$ cat src/rtl/m_write_back_pkg.sv
// Shared write-back definitions: register-file geometry, queue defaults and the queue entry type.
// The optional pending-load scoreboard is enabled by defining WB_SCOREBOARD_EN.
`ifndef REG_ADDR_BITS
`define REG_ADDR_BITS 5
`endif
`ifndef WORD_BITS
`define WORD_BITS 32
`endif
`ifndef NUM_OF_REG
`define NUM_OF_REG 32
`endif
`ifndef WB_LQ_DEPTH
`define WB_LQ_DEPTH 4
`endif
`ifndef WB_STARVE_MAX
`define WB_STARVE_MAX 4
`endif

package m_write_back_pkg;

   localparam int REG_ADDR_W = `REG_ADDR_BITS;
   localparam int WORD_W     = `WORD_BITS;
   localparam int NUM_REG    = `NUM_OF_REG;

   typedef struct packed {
      logic [REG_ADDR_W-1:0] addr;
      logic [WORD_W-1:0]     val;
   } wbEntry_t;

   localparam int ENTRY_W = $bits(wbEntry_t);

   // One-hot register mask; r0 is hard-wired and never marked.
   function automatic logic [NUM_REG-1:0] regMask(input logic [REG_ADDR_W-1:0] addr);
      regMask       = '0;
      regMask[addr] = (addr != '0);
   endfunction

endpackage

$ cat src/rtl/m_write_back_queue.sv
// Load-result queue for the write-back stage: synchronous FIFO with push/pop/full/empty.
// No fall-through: a push into an empty queue is visible at the head next cycle.
module mWbQueue #(
   parameter int DEPTH = 4,
   parameter int WIDTH = 8
) (
   input  logic             clk,
   input  logic             rst,
   input  logic             iPush,
   input  logic [WIDTH-1:0] iPushData,
   input  logic             iPop,
   output logic [WIDTH-1:0] oHead,
   output logic             oFull,
   output logic             oEmpty
);

   localparam int PTR_W = (DEPTH < 2) ? 1 : $clog2(DEPTH);
   localparam int CNT_W = $clog2(DEPTH + 1);

   logic [WIDTH-1:0] mem [DEPTH];
   logic [PTR_W-1:0] wrPtr;
   logic [PTR_W-1:0] rdPtr;
   logic [CNT_W-1:0] count;
   logic             doPush;
   logic             doPop;

   assign oFull  = (count == CNT_W'(DEPTH));
   assign oEmpty = (count == '0);
   assign doPush = iPush && !oFull;
   assign doPop  = iPop && !oEmpty;
   assign oHead  = mem[rdPtr];

   // Depth is a power of two, so pointer overflow is the modulo wrap.
   always_ff @(posedge clk) begin
      if (rst) begin
         wrPtr <= '0;
         rdPtr <= '0;
         count <= '0;
      end else begin
         if (doPush) wrPtr <= wrPtr + PTR_W'(1);
         if (doPop)  rdPtr <= rdPtr + PTR_W'(1);
         case ({doPush, doPop})
            2'b10:   count <= count + CNT_W'(1);
            2'b01:   count <= count - CNT_W'(1);
            default: count <= count;
         endcase
      end
   end

   always_ff @(posedge clk) begin
      if (doPush && !rst) mem[wrPtr] <= iPushData;
   end

endmodule

$ cat src/rtl/m_write_back.sv
// Write-back arbiter: merges ALU and queued load results into one register-file write port.
// WB_SCOREBOARD_EN adds the per-register outstanding-load bitmap on oPending.
module m_write_back
   import m_write_back_pkg::*;
#(
   parameter int LQ_DEPTH   = `WB_LQ_DEPTH,
   parameter int STARVE_MAX = `WB_STARVE_MAX
) (
   input  logic                  clk,
   input  logic                  rst,
   input  logic                  iAluValid,
   input  logic [REG_ADDR_W-1:0] iAluAddr,
   input  logic [WORD_W-1:0]     iAluVal,
   output logic                  oAluStall,
   input  logic                  iLdValid,
   input  logic [REG_ADDR_W-1:0] iLdAddr,
   input  logic [WORD_W-1:0]     iLdVal,
   output logic                  oLdReady,
   input  logic                  iIssueValid,
   input  logic [REG_ADDR_W-1:0] iIssueAddr,
   output logic                  oDstValid,
   output logic [REG_ADDR_W-1:0] oDstAddr,
   output logic [WORD_W-1:0]     oDstVal,
   output logic [NUM_REG-1:0]    oPending
);

   localparam int CNT_W = (STARVE_MAX < 1) ? 1 : $clog2(STARVE_MAX + 1);

   wbEntry_t         pushEntry;
   wbEntry_t         headEntry;
   logic             lqFull;
   logic             lqEmpty;
   logic             lqPush;
   logic             lqPop;
   logic             aluWin;
   logic             starved;
   logic [CNT_W-1:0] starveCnt;

   assign pushEntry = '{addr: iLdAddr, val: iLdVal};

   mWbQueue #(
      .DEPTH (LQ_DEPTH),
      .WIDTH (ENTRY_W)
   ) uQueue (
      .clk       (clk),
      .rst       (rst),
      .iPush     (lqPush),
      .iPushData (pushEntry),
      .iPop      (lqPop),
      .oHead     (headEntry),
      .oFull     (lqFull),
      .oEmpty    (lqEmpty)
   );

   // The counter only reaches its limit with loads waiting, so a starved cycle always pops.
   assign starved   = (starveCnt == CNT_W'(STARVE_MAX));
   assign oAluStall = starved;
   assign oLdReady  = !lqFull;

   // r0 writes are accepted on both paths and simply dropped.
   assign aluWin = iAluValid && !starved && (iAluAddr != '0);
   assign lqPush = iLdValid && !lqFull && (iLdAddr != '0);
   assign lqPop  = !aluWin && !lqEmpty;

   always_ff @(posedge clk) begin
      if (rst) begin
         starveCnt <= '0;
      end else if (aluWin && !lqEmpty) begin
         starveCnt <= starveCnt + CNT_W'(1);
      end else begin
         starveCnt <= '0;
      end
   end

   always_ff @(posedge clk) begin
      if (rst) begin
         oDstValid <= 1'b0;
         oDstAddr  <= '0;
         oDstVal   <= '0;
      end else begin
         oDstValid <= aluWin || lqPop;
         if (aluWin) begin
            oDstAddr <= iAluAddr;
            oDstVal  <= iAluVal;
         end else if (lqPop) begin
            oDstAddr <= headEntry.addr;
            oDstVal  <= headEntry.val;
         end
      end
   end

`ifdef WB_SCOREBOARD_EN
   logic [NUM_REG-1:0] pendQ;
   logic [NUM_REG-1:0] setMask;
   logic [NUM_REG-1:0] clrMask;

   always_comb begin
      setMask = '0;
      clrMask = '0;
      if (iIssueValid) setMask = regMask(iIssueAddr);
      if (lqPop)       clrMask = regMask(headEntry.addr);
   end

   // Set is applied after clear so a re-issue in the pop cycle keeps the bit.
   always_ff @(posedge clk) begin
      if (rst) pendQ <= '0;
      else     pendQ <= (pendQ & ~clrMask) | setMask;
   end

   assign oPending = pendQ;
`else
   logic unusedIssue;
   assign unusedIssue = ^{iIssueValid, iIssueAddr};
   assign oPending    = '0;
`endif

endmodule

$ cat config.mk
export PLATFORM = asap7
export DESIGN_NAME = m_write_back
export DESIGN_NICKNAME = d
export VERILOG_FILES = /design/src/rtl/m_write_back_pkg.sv /design/src/rtl/m_write_back_queue.sv /design/src/rtl/m_write_back.sv
export SDC_FILE = /design/constraint.sdc
export NUM_CORES = 1
export LEC_CHECK = 0
export BUFFER_PORTS_ARGS = -buffer_cell BUFx2_ASAP7_75t_R
export CAP_MARGIN = 15
export CORE_UTILIZATION = 40
export CORNER = BC
export DETAILED_ROUTE_END_ITERATION = 8
export GPL_TIMING_DRIVEN = 0
export PLACE_DENSITY = 0.7
export SLEW_MARGIN = 20
export SYNTH_ARGS = -nofsm -noshare
export SYNTH_HDL_FRONTEND = slang
export SYNTH_SLANG_ARGS = --single-unit
$ cat constraint.sdc
# times in ps, capacitances in fF
create_clock -name clk -period 520 [get_ports clk]
set_input_delay 52 -clock clk [delete_from_list [all_inputs] [get_ports clk]]
set_output_delay 52 -clock clk [all_outputs]
set_load 10 [all_outputs]
Word level (Yosys, flattened, before mapping)
Memory sizes are Yosys's and may differ from the RTL's. A register that Yosys moved wholly into a read port is not among the register bits. Cells that the tools add are included.

Bits in registers: 48. Latch bits: 0. Memory bits (writable): 148. ROM bits: 0. Logic and storage cells: 48. Memories kept: 1.

Memories: uQueue.mem (words 4, width 37, read ports 1, clocked after Yosys merged registers in 1, write ports 1, RTL line m_write_back_queue.sv:20) `logic [WIDTH-1:0] mem [DEPTH];`.

$add $sub $neg: 5. $mul: 0. Divide/modulo/power cells: 0. $lt $le $gt $ge: 0. Equal/unequal tests: 4. Shifts and indexed selects: 0. Multiplexer cells: 9. Bitwise logic cells: 1. Reductions and logical operators: 21.

Operators with widths (count): 2-to-1 mux 32 bit (2); 2-to-1 mux 5 bit (2); nonzero test 5 bit (2); logical AND 1 bit (9); adder 3 x 1 -> 3 bit, second input constant (2); == test 3 bit, second input constant (2); case mux 3 bit (2 select lines) (1); zero test 1 bit (5); adder 2 x 1 -> 2 bit, second input constant (2); 2-to-1 mux 2 bit (2); nonzero test 2 bit (2); zero test 3 bit (1); subtractor 3 x 1 -> 3 bit, second input constant (1); == test 2 x 1 -> 1 bit, second input constant (1); == test 2 bit, second input constant (1); 2-to-1 mux 1 bit (2); OR reduction 2 bit (1); logical OR 1 bit (1); NOT 1 bit (1).

Depth between registers and ports, before layout
Gate-level depths: netlist (run 1).

Depth after elaboration: 9. Gate-level depth with buffers: 8. Depth with buffers taken out: 5.

Hierarchy
Synthesis (run 1) repeated with hierarchy kept, for this count alone.

Cell total of the unflattened synthesis: 1169. Area total of the unflattened synthesis: 139.720 um2.

Modules (own cells, without submodules): mWbQueue (instances 1, cells an instance 901, area an instance 106.944 um2, seq. area each 45.781 um2); m_write_back (instances 1, cells an instance 268, area an instance 32.776 um2, seq. area each 11.956 um2).

Worst setup path before layout (run 1)
No wires, ideal clock.

Kind: input to register. Start point: input iAluAddr[4]. End point: register with a tool-made name. Setup time: 15.2 ps. Arrival time: 214.5 ps. Required time: 504.8 ps. Path slack: 290.3 ps. Stages: 7. Path buffers: 2. Cells stage by stage: OR5x1 -> OA211x2 -> BUFx6f -> BUFx6f -> OR3x1 -> XOR2x2 -> AND2x2.

RTL lines: from (decl) (RTL line m_write_back.sv:12) `input logic [REG_ADDR_W-1:0] iAluAddr,`.

Final worst setup path (run 1)
Start point: register uQueue.count[0]. End point: memory uQueue.mem[1][12] (netlist bit).

Cells in the longest elaborated chain, start to end: 8.

RTL lines: from (decl) (RTL line m_write_back_queue.sv:23) `logic [CNT_W-1:0] count;`; from (signal assigned) (RTL line m_write_back_queue.sv:43) `2'b10: count <= count + CNT_W'(1);`; from (signal assigned) (RTL line m_write_back_queue.sv:44) `2'b01: count <= count - CNT_W'(1);`; from (signal assigned) (RTL line m_write_back_queue.sv:45) `default: count <= count;`; == test 3 bit * (RTL line m_write_back_queue.sv:27) `assign oFull = (count == CNT_W'(DEPTH));`; zero test 1 bit * (RTL line m_write_back_queue.sv:29, m_write_back.sv:62); logical AND 1 bit (2 in a row) (RTL line m_write_back.sv:62) `assign lqPush = iLdValid && !lqFull && (iLdAddr != '0);`; logical AND 1 bit * (RTL line m_write_back_queue.sv:29) `assign doPush = iPush && !oFull;`; logical AND 1 bit * (RTL line m_write_back_queue.sv:51) `if (doPush && !rst) mem[wrPtr] <= iPushData;`; 2-to-1 mux 1 bit * (RTL line m_write_back_queue.sv:51); 2-to-1 mux 1 bit (implied by the code) * (RTL line m_write_back_queue.sv:51); to (decl) (RTL line m_write_back_queue.sv:20).

Mark *: on every way between the ends. The rest lies on a longest branch, timed or not.

==> impl_metrics.csv, run 1 <==
group,metric,value,unit
run_status,outcome,"finished, final reports clean",
cts,cts_max_level,4,
cells_and_area,final_nets,1329,
sta,period_share,45.2,%
global_route,track_usage,8.87,%
routing,first_pass_iters,4,
cts,cts_tree,"done",
sta,period_minus_slack,235,ps
sta,relSlewSlack,70.8,%
routing,drcViolationCount,0,
floorplan,dieArea,412,um^2
routing,dr_total_vias,9656,
placement,gp_congestion,0.561,
cts,clockRootBuffer,"BUFx4",
cts,clock-sinks,198,
synthesis,synth.distinct_cells,32,
cells_and_area,final_layout_size_suffix_gt1_share,37.0,%
sta,hold_violations,0,
cells_and_area,antenna_cells,0,
global_route,grt_max_degree,21,
power_and_ir_drop,p_leak,94.0,nW
sta,finalSetupViolations,0,
critical_path,crit_path_start_kind,"flip-flop",
global_route,grt_pass1_wl,4560,um
critical_path,crit_fanout,10,
floorplan,coreArea,330,um^2
critical_path,crit_path_end_kind,"flip-flop",
routing,drt-total-wl,3020,um
critical_path,crit_required,574,ps
sta,rsz0062_at_grt,"no",
sta,finClkSkew,6.50,ps
run,cap_violations,0,
floorplan,die_w,20.3,um
placement,port_buffers,117,
routing,postRouteAntennaNets,0,
routing,post_drt_via_cell_ratio,6.94,
cts,cts_resized,0,
synthesis,synth_area,134,um^2
synthesis,syn_inst,1070,
floorplan,start_util,40.6,%
synthesis,syn_avg_cell_area,0.125,um^2
floorplan,rows,67,
routing,dr.first_iter.drc_count,192,
worst_hold_path,min_path_type,"in -> reg",
placement,dpl_cell_area,148,um^2
cts,clock_path_buffers,2,
sta,tightest_slew,93.4,ps
synthesis,ys_ff_latch,198,
cts,clk_latency,66,ps
sta,max_freq,4.26,GHz
power_and_ir_drop,ir_worst_vdd,0.00366,V
cts,numCtsBuffers,17,
placement,dp_hpwl,2160,um
global_route,grt_pass1_vias,8834,
cells_and_area,final_cell_area,155,um^2
power_and_ir_drop,power_density,14700,nW/um^2
critical_path,critPathKind,"reg -> reg",
cells_and_area,area_growth,15.3,%
synthesis,yosysSeqAreaShare,43.1,%
cts,path_clk_slew,15,ps
floorplan,io_pins,156,
critical_path,arrival,289,ps
global_route,grt_remaining_overflow,0,
sta,drv_slew,0,
synthesis,yosysWarningCount,1,
floorplan,die_y,20.3,um
sta,setup_tns,0,ps
routing,wire_per_inst,2.17,um
-- cell usage after synthesis (all sizes together) --
| master | count | area share (%) |
|---|---|---|
| TIELO | 1 | 0.033 |
| XNOR2 | 3 | 0.36 |
| AOI221 | 1 | 0.15 |
| OA21 | 75 | 5.7 |
| NAND2 | 116 | 7.6 |
| NOR3 | 1 | 0.12 |
| OR4 | 5 | 0.38 |
| AND2 | 5 | 0.37 |
| OAI21 | 2 | 0.17 |
| AO221 | 1 | 0.11 |
| OR2 | 1 | 0.065 |
| DFFHQN | 198 | 43 |
| AND3 | 6 | 0.39 |
| AND5 | 1 | 0.087 |
| OR5 | 1 | 0.087 |
| AOI211 | 1 | 0.13 |
| BUF | 110 | 7.1 |
| NAND3 | 1 | 0.12 |
| OR3 | 38 | 2.5 |
| INV | 120 | 3.9 |
| NOR2 | 149 | 9.7 |
| XOR2 | 2 | 0.24 |
| AO21 | 113 | 7.4 |
| AND4 | 5 | 0.38 |
| AOI21 | 1 | 0.087 |
| AO22 | 1 | 0.098 |
| OA211 | 112 | 9.7 |
-- registers in the layout, indices dropped and copies added, names as in the netlist, named ones only --
signal,cells
oDstValid,1
starveCnt,3
oDstVal,32
uQueue.rdPtr,2
uQueue.mem,148
uQueue.count,3
uQueue.wrPtr,2
oDstAddr,5
-- what timing repair did --
| item | 4_1_cts | 5_1_grt |
|---|---|---|
| endpoints found under the hold margin | 11 | 2 |
| hold buffers | 6 | 2 |
| setup buffers | 0 | 0 |
| setup endpoints to repair | 0 | 0 |
-- path summary, 6_finish.rpt --
kind | cells past startpoint | from | endpoint | slack (ps)
max reg2reg | 6 | uQueue.count[0] | uQueue.mem[1][12] | 285
max | 6 | uQueue.count[0] | uQueue.mem[1][12] | 285
min | 2 | iLdVal[29] | uQueue.mem[2][29] | 3
min reg2reg | 2 | uQueue.mem[3][16] | uQueue.mem[3][16] | 45
-- logic make-up after synthesis --
kind of cell / after synthesis / share of synthesized area, %
compound gates: 307 / 23.6
xor+xnor: 5 / 0.598
buf+inv: 230 / 11.0
flops: 198 / 43.1
other cells: 1 / 0.0326
simple gates: 329 / 21.8
-- worst max-delay path: stages (launching register included) --
cell and delay, ps:
DFFHQNx1 51, AND2x4 24, AOI221x1 43, AND4x1 32, BUFx6f 20, BUFx2 27, AO21x1 18
-- per-layer routing --
metal	global-route usage, %	routed length [um]	vias up
M3	17.1	1350	619
M1	-	-	3805
M4	2.93	336	104
M2	20.3	1200	5126
M5	3.00	141	2
M6	0	0	0
M7	0	0	-
-- power breakdown --
group	switching (mW)	internal (mW)
Sequential	0.130	0.872
Clock	0.255	0.210
Combinational	0.382	0.417
-- area by class of cell --
cell class,count,area (um^2)
well taps,134,3.91
fillers,1719,176
multi-input cells,641,61.6
inverters,120,5.26
clock inverters,15,2.73
clock buffers,17,3.37
tie cells,32,1.40
flip-flops and latches,198,57.7
plain buffers,110,9.46
repair buffers,125,9.11
-- cells in the final DEF, fill, tap and decap left out, types with 3 or more instances in the layout --
| cell | synthesis | final |
|---|---|---|
| AND2x2 | 4 | 4 |
| AND3x1 | 6 | 6 |
| AND4x1 | 5 | 5 |
| AO21x1 | 113 | 113 |
| BUFx10 | 0 | 16 |
| BUFx2 | 85 | 210 |
| BUFx3 | 6 | 6 |
| BUFx6f | 18 | 18 |
| CKINVDCx8 | 0 | 4 |
| DFFHQNx1 | 198 | 198 |
| INVx1 | 119 | 119 |
| INVx5 | 0 | 3 |
| INVx8 | 0 | 3 |
| NAND2x1 | 116 | 116 |
| NOR2x1 | 149 | 149 |
| OA211x2 | 112 | 112 |
| OA21x2 | 75 | 75 |
| OR3x1 | 38 | 38 |
| OR4x1 | 5 | 5 |
| TIELOx1 | 1 | 32 |
| XNOR2x2 | 3 | 3 |
-- metrics by stage --
stage	setup slack, ps	util, %	total power [mW]	cells	hold slack, ps
after floorplan	290	-	1.71	1101	44.1
after global placement	267	44.8	1.81	1352	44.9
after detailed placement	267	44.8	1.82	1352	44.7
after CTS	288	46.8	2.27	1390	0.0448
after global routing	279	46.8	2.33	1392	0.270
final	285	46.8	2.27	1392	2.65
Note: power is estimated with default switching activity, not from simulation.
==> inputs of run 2 (changes only) <==
Settings changed: ABC_AREA set to 1, PLACE_DENSITY 0.7 to 0.72.
Clock period 520 ps to 199 ps, I/O delays scaled along.
==> impl_metrics.csv, run 2 <==
group,metric,value,unit
run_status,outcome,"finished, final reports clean",
global_route,track_usage,9.38,%
cells_and_area,area_growth,26.3,%
cells_and_area,final_nets,1636,
sta,finalSetupViolations,0,
cells_and_area,final_cell_mix,"BUFx2 (381), DFFHQNx1 (197), INVx1 (160), OAI21x1 (157), AO21x1 (149)",
sta,period_minus_slack,196,ps
placement,dpl_cell_area,160,um^2
sta,drv_slew,0,
global_route,grt_max_degree,20,
cts,clockRootBuffer,"BUFx4",
cells_and_area,regArea,57.8,um^2
cells_and_area,antenna_cells,0,
floorplan,io_pins,156,
critical_path,r2r-start,"uQueue.count[0]",
floorplan,die_w,21.1,um
cells_and_area,multi_input_area,70.8,um^2
cts,cts_tree,"done",
synthesis,yosysWarningCount,1,
cells_and_area,largest_registers,"uQueue.mem x148, oDstVal x32, oDstAddr x5",
power_and_ir_drop,power_density,32800,nW/um^2
power_and_ir_drop,ir_worst_vdd,0.0113,V
sta,hold_slack,0.140,ps
critical_path,r2r-end,"uQueue.mem[2][27]",
cells_and_area,fill_cells,1847,
placement,gp_congestion,0.568,
floorplan,coreArea,359,um^2
worst_hold_path,min_to,"uQueue.mem[0][21]",
floorplan,start_util,40.5,%
cells_and_area,regMostFlops,"uQueue.mem",
routing,dr.first_iter.drc_count,146,
worst_hold_path,worstHoldPathCells,5,
floorplan,dieArea,444,um^2
synthesis,yosysMostFrequentCell,"DFFHQNx1",
synthesis,syn_avg_cell_area,0.124,um^2
cells_and_area,final_layout_size_suffix_gt1_share,39.0,%
power_and_ir_drop,p_leak,109,nW
cells_and_area,largest_register_ffs,148,
synthesis,yosysSeqAreaShare,39.6,%
critical_path,crit_required,179,ps
cts,clock_path_buffers,2,
synthesis,synth_top_area_cell,"DFFHQNx1",
floorplan,rows,70,
synthesis,synthArstFlopShare,0,%
cts,path_clk_slew,16,ps
worst_hold_path,min_path_type,"in -> reg",
synthesis,syn_inst,1174,
synthesis,synth.top_cell.area_share,39.6,%
cells_and_area,final_cell_area,184,um^2
global_route,grt_pass1_wl,5280,um
critical_path,crit_path_start_kind,"flip-flop",
synthesis,synth.distinct_cells,27,
run,cap_violations,0,
worst_hold_path,hp-start,"iLdVal[21]",
sta,period_share,98.6,%
critical_path,critPathKind,"reg -> out",
routing,postRouteAntennaNets,0,
routing,drt-total-wl,3440,um
critical_path,arrival,176,ps
sta,tightest_slew,71.6,ps
cts,numCtsBuffers,17,
sta,hold_violations,0,
critical_path,ff2ff_setup_slack,4,ps
placement,port_buffers,117,
routing,dr_total_vias,11192,
placement,dp_hpwl,2500,um
synthesis,netlist_top_cells_count,"DFFHQNx1 (198), INVx1 (164), OAI21x1 (157)",
synthesis,synth_ff_type,"DFFHQNx1",
critical_path,worstRegToRegCells,8,
floorplan,die_y,21.1,um
routing,wire_per_inst,2.02,um
cells_and_area,final_common_cell,"BUFx2",
synthesis,yosys-top-cells-area,"DFFHQNx1 (40%), OAI21x1 (13%), AO21x1 (8.9%)",
critical_path,crit_path_end_kind,"output pin",
synthesis,synth_area,146,um^2
global_route,grt_remaining_overflow,0,
power_and_ir_drop,power,6.04,mW
routing,post_drt_via_cell_ratio,6.56,
sta,layout_setup_ws,2.77,ps
sta,max_freq,5.10,GHz
sta,finClkSkew,6.28,ps
cts,cts_max_level,4,
placement,place_ws,-19.9,ps
sta,relSlewSlack,77.6,%
global_route,grt_pass1_vias,10464,
routing,drcViolationCount,0,
routing,first_pass_iters,4,
cts,clk_latency,67,ps
synthesis,ys_ff_latch,198,
cts,clock-sinks,198,
sta,rsz0062_at_grt,"yes",
critical_path,crit_fanout,3,
run 2: cell count changes in the layout (fill, tap and decap cells not counted), sizes merged, moves of 35 or more:
cell	change
BUF	+209
OAI21	+155
OA211	-112
NOR2	-89
AOI21	+73
INV	+46
OR3	-38
AO21	+36
AND3	+35
run 2: logic make-up (layout without fill, tap and decap cells):
| group | Yosys count | after routing | share of synthesized area, % |
|---|---|---|---|
| AND/OR/NAND/NOR | 201 | 202 | 12.9 |
| other | 1 | 32 | 0.0300 |
| flip-flops | 198 | 198 | 39.6 |
| XOR/XNOR | 2 | 2 | 0.220 |
| AO/OA/AOI/OAI | 489 | 489 | 35.4 |
| buffers and inverters | 283 | 642 | 11.9 |
run 2: worst max path at each step:
stage | from | to | slack [ps] | cells past startpoint
2_1_floorplan | uQueue.count[0] | uQueue.mem[1][17] | 0.4 | 9
3_3_place_gp | uQueue.count[0] | uQueue.mem[0][7] | -21 | 8
3_5_place_dp | uQueue.count[0] | uQueue.mem[0][7] | -20 | 8
4_1_cts | uQueue.count[1] | uQueue.mem[0][27] | 0.5 | 8
5_1_grt | starveCnt[0] | oAluStall | -2 | 4
6_report | starveCnt[0] | oAluStall | 3 | 4
run 2: area by class of cell:
| class | instances | area share [%] |
|---|---|---|
| plain buffers | 113 | 5.88 |
| clock buffers | 21 | 2.58 |
| clock inverters | 11 | 1.29 |
| inverters | 170 | 4.14 |
| multi-input cells | 693 | 38.5 |
| flip-flops and latches | 198 | 31.4 |
| well taps | 140 | 2.22 |
| tie cells | 32 | 0.761 |
| repair buffers | 327 | 13.3 |
run 2: metal layers:
metal	GRT usage (%)	routed length [um]	part of all wire (%)	vias up
M3	19.3	1680	49	581
M1	-	-	-	4516
M4	2.06	281	8.2	106
M7	0	0	0	-
M2	22.0	1390	40	5989
M6	0	0	0	0
M5	2.03	92	2.7	0
run 2: critical path, stage by stage (launching register included):
cell and delay (ps):
DFFHQNx1 43, NAND2x1 21, BUFx3 17, NOR2x1 7, BUFx3 22
run 2: where the power goes:
| group | switching, mW | internal, mW |
|---|---|---|
| clock network | 0.654 | 0.737 |
| logic | 1.24 | 0.965 |
| registers | 0.220 | 2.22 |
run 2: through the flow:
step / utilization, % / TNS [ps] / cells
3_5_place_dp: 44.4 / -2358 / 1462
5_1_grt: 51.2 / -24.6 / 1705
6_report: 51.2 / 0 / 1705
4_1_cts: 50.3 / 0 / 1682
2_1_floorplan: - / 0 / 1205
3_3_place_gp: 44.4 / -2486 / 1462
run 2: what timing repair did:
action,4_1_cts,5_1_grt
hold buffers,184,6
pin swaps,1,12
setup buffers,4,12
gates resized for setup,11,40
cloned,0,5
endpoints found under the hold margin,195,11
endpoints found under the setup margin,188,133
==> inputs of run 3 (changes only) <==
Settings changed: CORE_MARGIN set to 1, CORE_UTILIZATION 40 to 43, PLACE_DENSITY 0.72 to 0.76.
==> impl_metrics.csv, run 3 (synthesized netlist as in run 2, its figures left out) <==
group,metric,value,unit
floorplan,start_util,43.9,%
run_status,outcome,"finished, final reports clean",
worst_hold_path,min_path_type,"in -> reg",
cells_and_area,instances_no_fill,1692,
floorplan,rows,67,
floorplan,die_y,20.4,um
cts,numCtsBuffers,17,
floorplan,die_w,20.4,um
global_route,grt_remaining_overflow,0,
critical_path,crit_path_end_kind,"flip-flop",
cells_and_area,antenna_cells,0,
cells_and_area,final_cell_mix,"BUFx2 (368), DFFHQNx1 (197), INVx1 (161), OAI21x1 (157), AO21x1 (149)",
placement,placed_cells,1456,
routing,dr_total_vias,11254,
critical_path,slowest_delay,46,ps
sta,finalSetupViolations,0,
cts,clock-sinks,198,
cells_and_area,final_common_cell,"BUFx2",
critical_path,crit_family,"simple AND/OR/NAND/NOR gates",
critical_path,arrival,250,ps
cells_and_area,final_layout_size_suffix_gt1_share,38.7,%
sta,drv_slew,0,
sta,tightest_slew,74.4,ps
critical_path,cp_num_buf_inv,1,
placement,gp_congestion,0.581,
power_and_ir_drop,power,6.08,mW
sta,finClkSkew,4.82,ps
sta,period_share,99.3,%
cells_and_area,largest_registers,"uQueue.mem x148, oDstVal x32, oDstAddr x5",
sta,setup_tns,0,ps
routing,drt-total-wl,3330,um
run,cap_violations,0,
global_route,grt_pass1_wl,5150,um
routing,post_drt_via_cell_ratio,6.65,
placement,dpl_cell_area,159,um^2
cells_and_area,post-route-util,55.2,%
global_route,grt_pass1_vias,10535,
critical_path,crit_fanout,10,
critical_path,critical-path-slowest-cell,"DFFHQNx2",
placement,dp_hpwl,2390,um
sta,relSlewSlack,76.8,%
global_route,grt_max_degree,18,
cts,cts_max_level,4,
floorplan,coreArea,332,um^2
routing,dr.first_iter.drc_count,157,
routing,drcViolationCount,0,
power_and_ir_drop,power_density,33200,nW/um^2
routing,wire_per_inst,1.97,um
cells_and_area,final_cell_area,183,um^2
cts,clock_path_buffers,2,
critical_path,crit_chain,"NAND2x2 > OAI21x1 > AOI21x1 > AND2x4 > NAND2x2 > BUFx6f > NAND2x1 > OAI21x1",
sta,rsz0062_at_grt,"yes",
placement,port_buffers,117,
cells_and_area,regMostFlops,"uQueue.mem",
routing,first_pass_iters,3,
cts,cts_tree,"done",
floorplan,io_pins,156,
routing,postRouteAntennaNets,0,
critical_path,crit_required,251,ps
power_and_ir_drop,p_leak,111,nW
sta,max_freq,5.06,GHz
cts,clockRootBuffer,"BUFx4",
floorplan,dieArea,416,um^2
sta,period_minus_slack,198,ps
sta,hold_violations,0,
cells_and_area,final_nets,1630,
critical_path,critPathKind,"reg -> reg",
critical_path,crit_path_start_kind,"flip-flop",
cts,path_clk_slew,16,ps
cts,clk_latency,65,ps
cells_and_area,area_growth,26.0,%
global_route,track_usage,9.57,%
power_and_ir_drop,ir_worst_vdd,0.0110,V
cells_and_area,largest_register_ffs,148,
run 3: path summary, 6_finish.rpt:
path	cells past startpoint	endpoint	slack (ps)	startpoint
max	8	uQueue.mem[0][2]	1	uQueue.count[0]
min reg2reg	1	oDstAddr[3]	43	oDstAddr[3]
max reg2reg	8	uQueue.mem[0][2]	1	uQueue.count[0]
min	5	uQueue.mem[0][10]	0.2	iLdVal[10]
run 3: layer usage:
layer,global-route usage [%],wire [um]
M2,22.2,1290
M3,19.8,1630
M4,2.04,324
M5,2.36,97
M6,0,0
M7,0,0
run 3: stage by stage:
step           worst slack (ps)  hold WS, ps
6_report                   1.45        0.196
5_1_grt                   -5.11        0.249
4_1_cts                   0.453      0.00678
3_5_place_dp              -20.4         41.2
3_3_place_gp              -19.7         40.9
2_1_floorplan             0.428         24.7
run 3: tightest hold or removal path, cell delays in order:
cell and delay (ps):
BUFx2 10, BUFx2 12, BUFx2 12, INVx1 15, OAI21x1 8
run 3: what timing repair did:
item                                   in CTS  in global routing
gates resized for setup                     6                 62
hold buffers                              173                  5
setup buffers                               8                 15
pin swaps                                   1                 12
setup endpoints to repair                 184                119
gates cloned                                0                  4
endpoints found under the hold margin     192                  6
run 3: area by class of cell:
class / instances / area [um^2]
inverters: 170 / 7.64
fillers: 1641 / 149
clock inverters: 8 / 1.04
repair buffers: 321 / 24.2
tie cells: 32 / 1.40
multi-input cells: 693 / 70.8
flip-flops and latches: 198 / 57.8
plain buffers: 113 / 11.3
clock buffers: 23 / 5.42
well taps: 134 / 3.91
run 3: power breakdown:
| part | total [mW] | internal [mW] | switching, mW | leakage (nW) |
|---|---|---|---|---|
| Clock | 1.41 | 0.813 | 0.601 | 5.97 |
| Combinational | 2.22 | 0.981 | 1.24 | 74.2 |
| Sequential | 2.45 | 2.22 | 0.221 | 30.4 |
| Total | 6.08 | 4.02 | 2.07 | 111 |
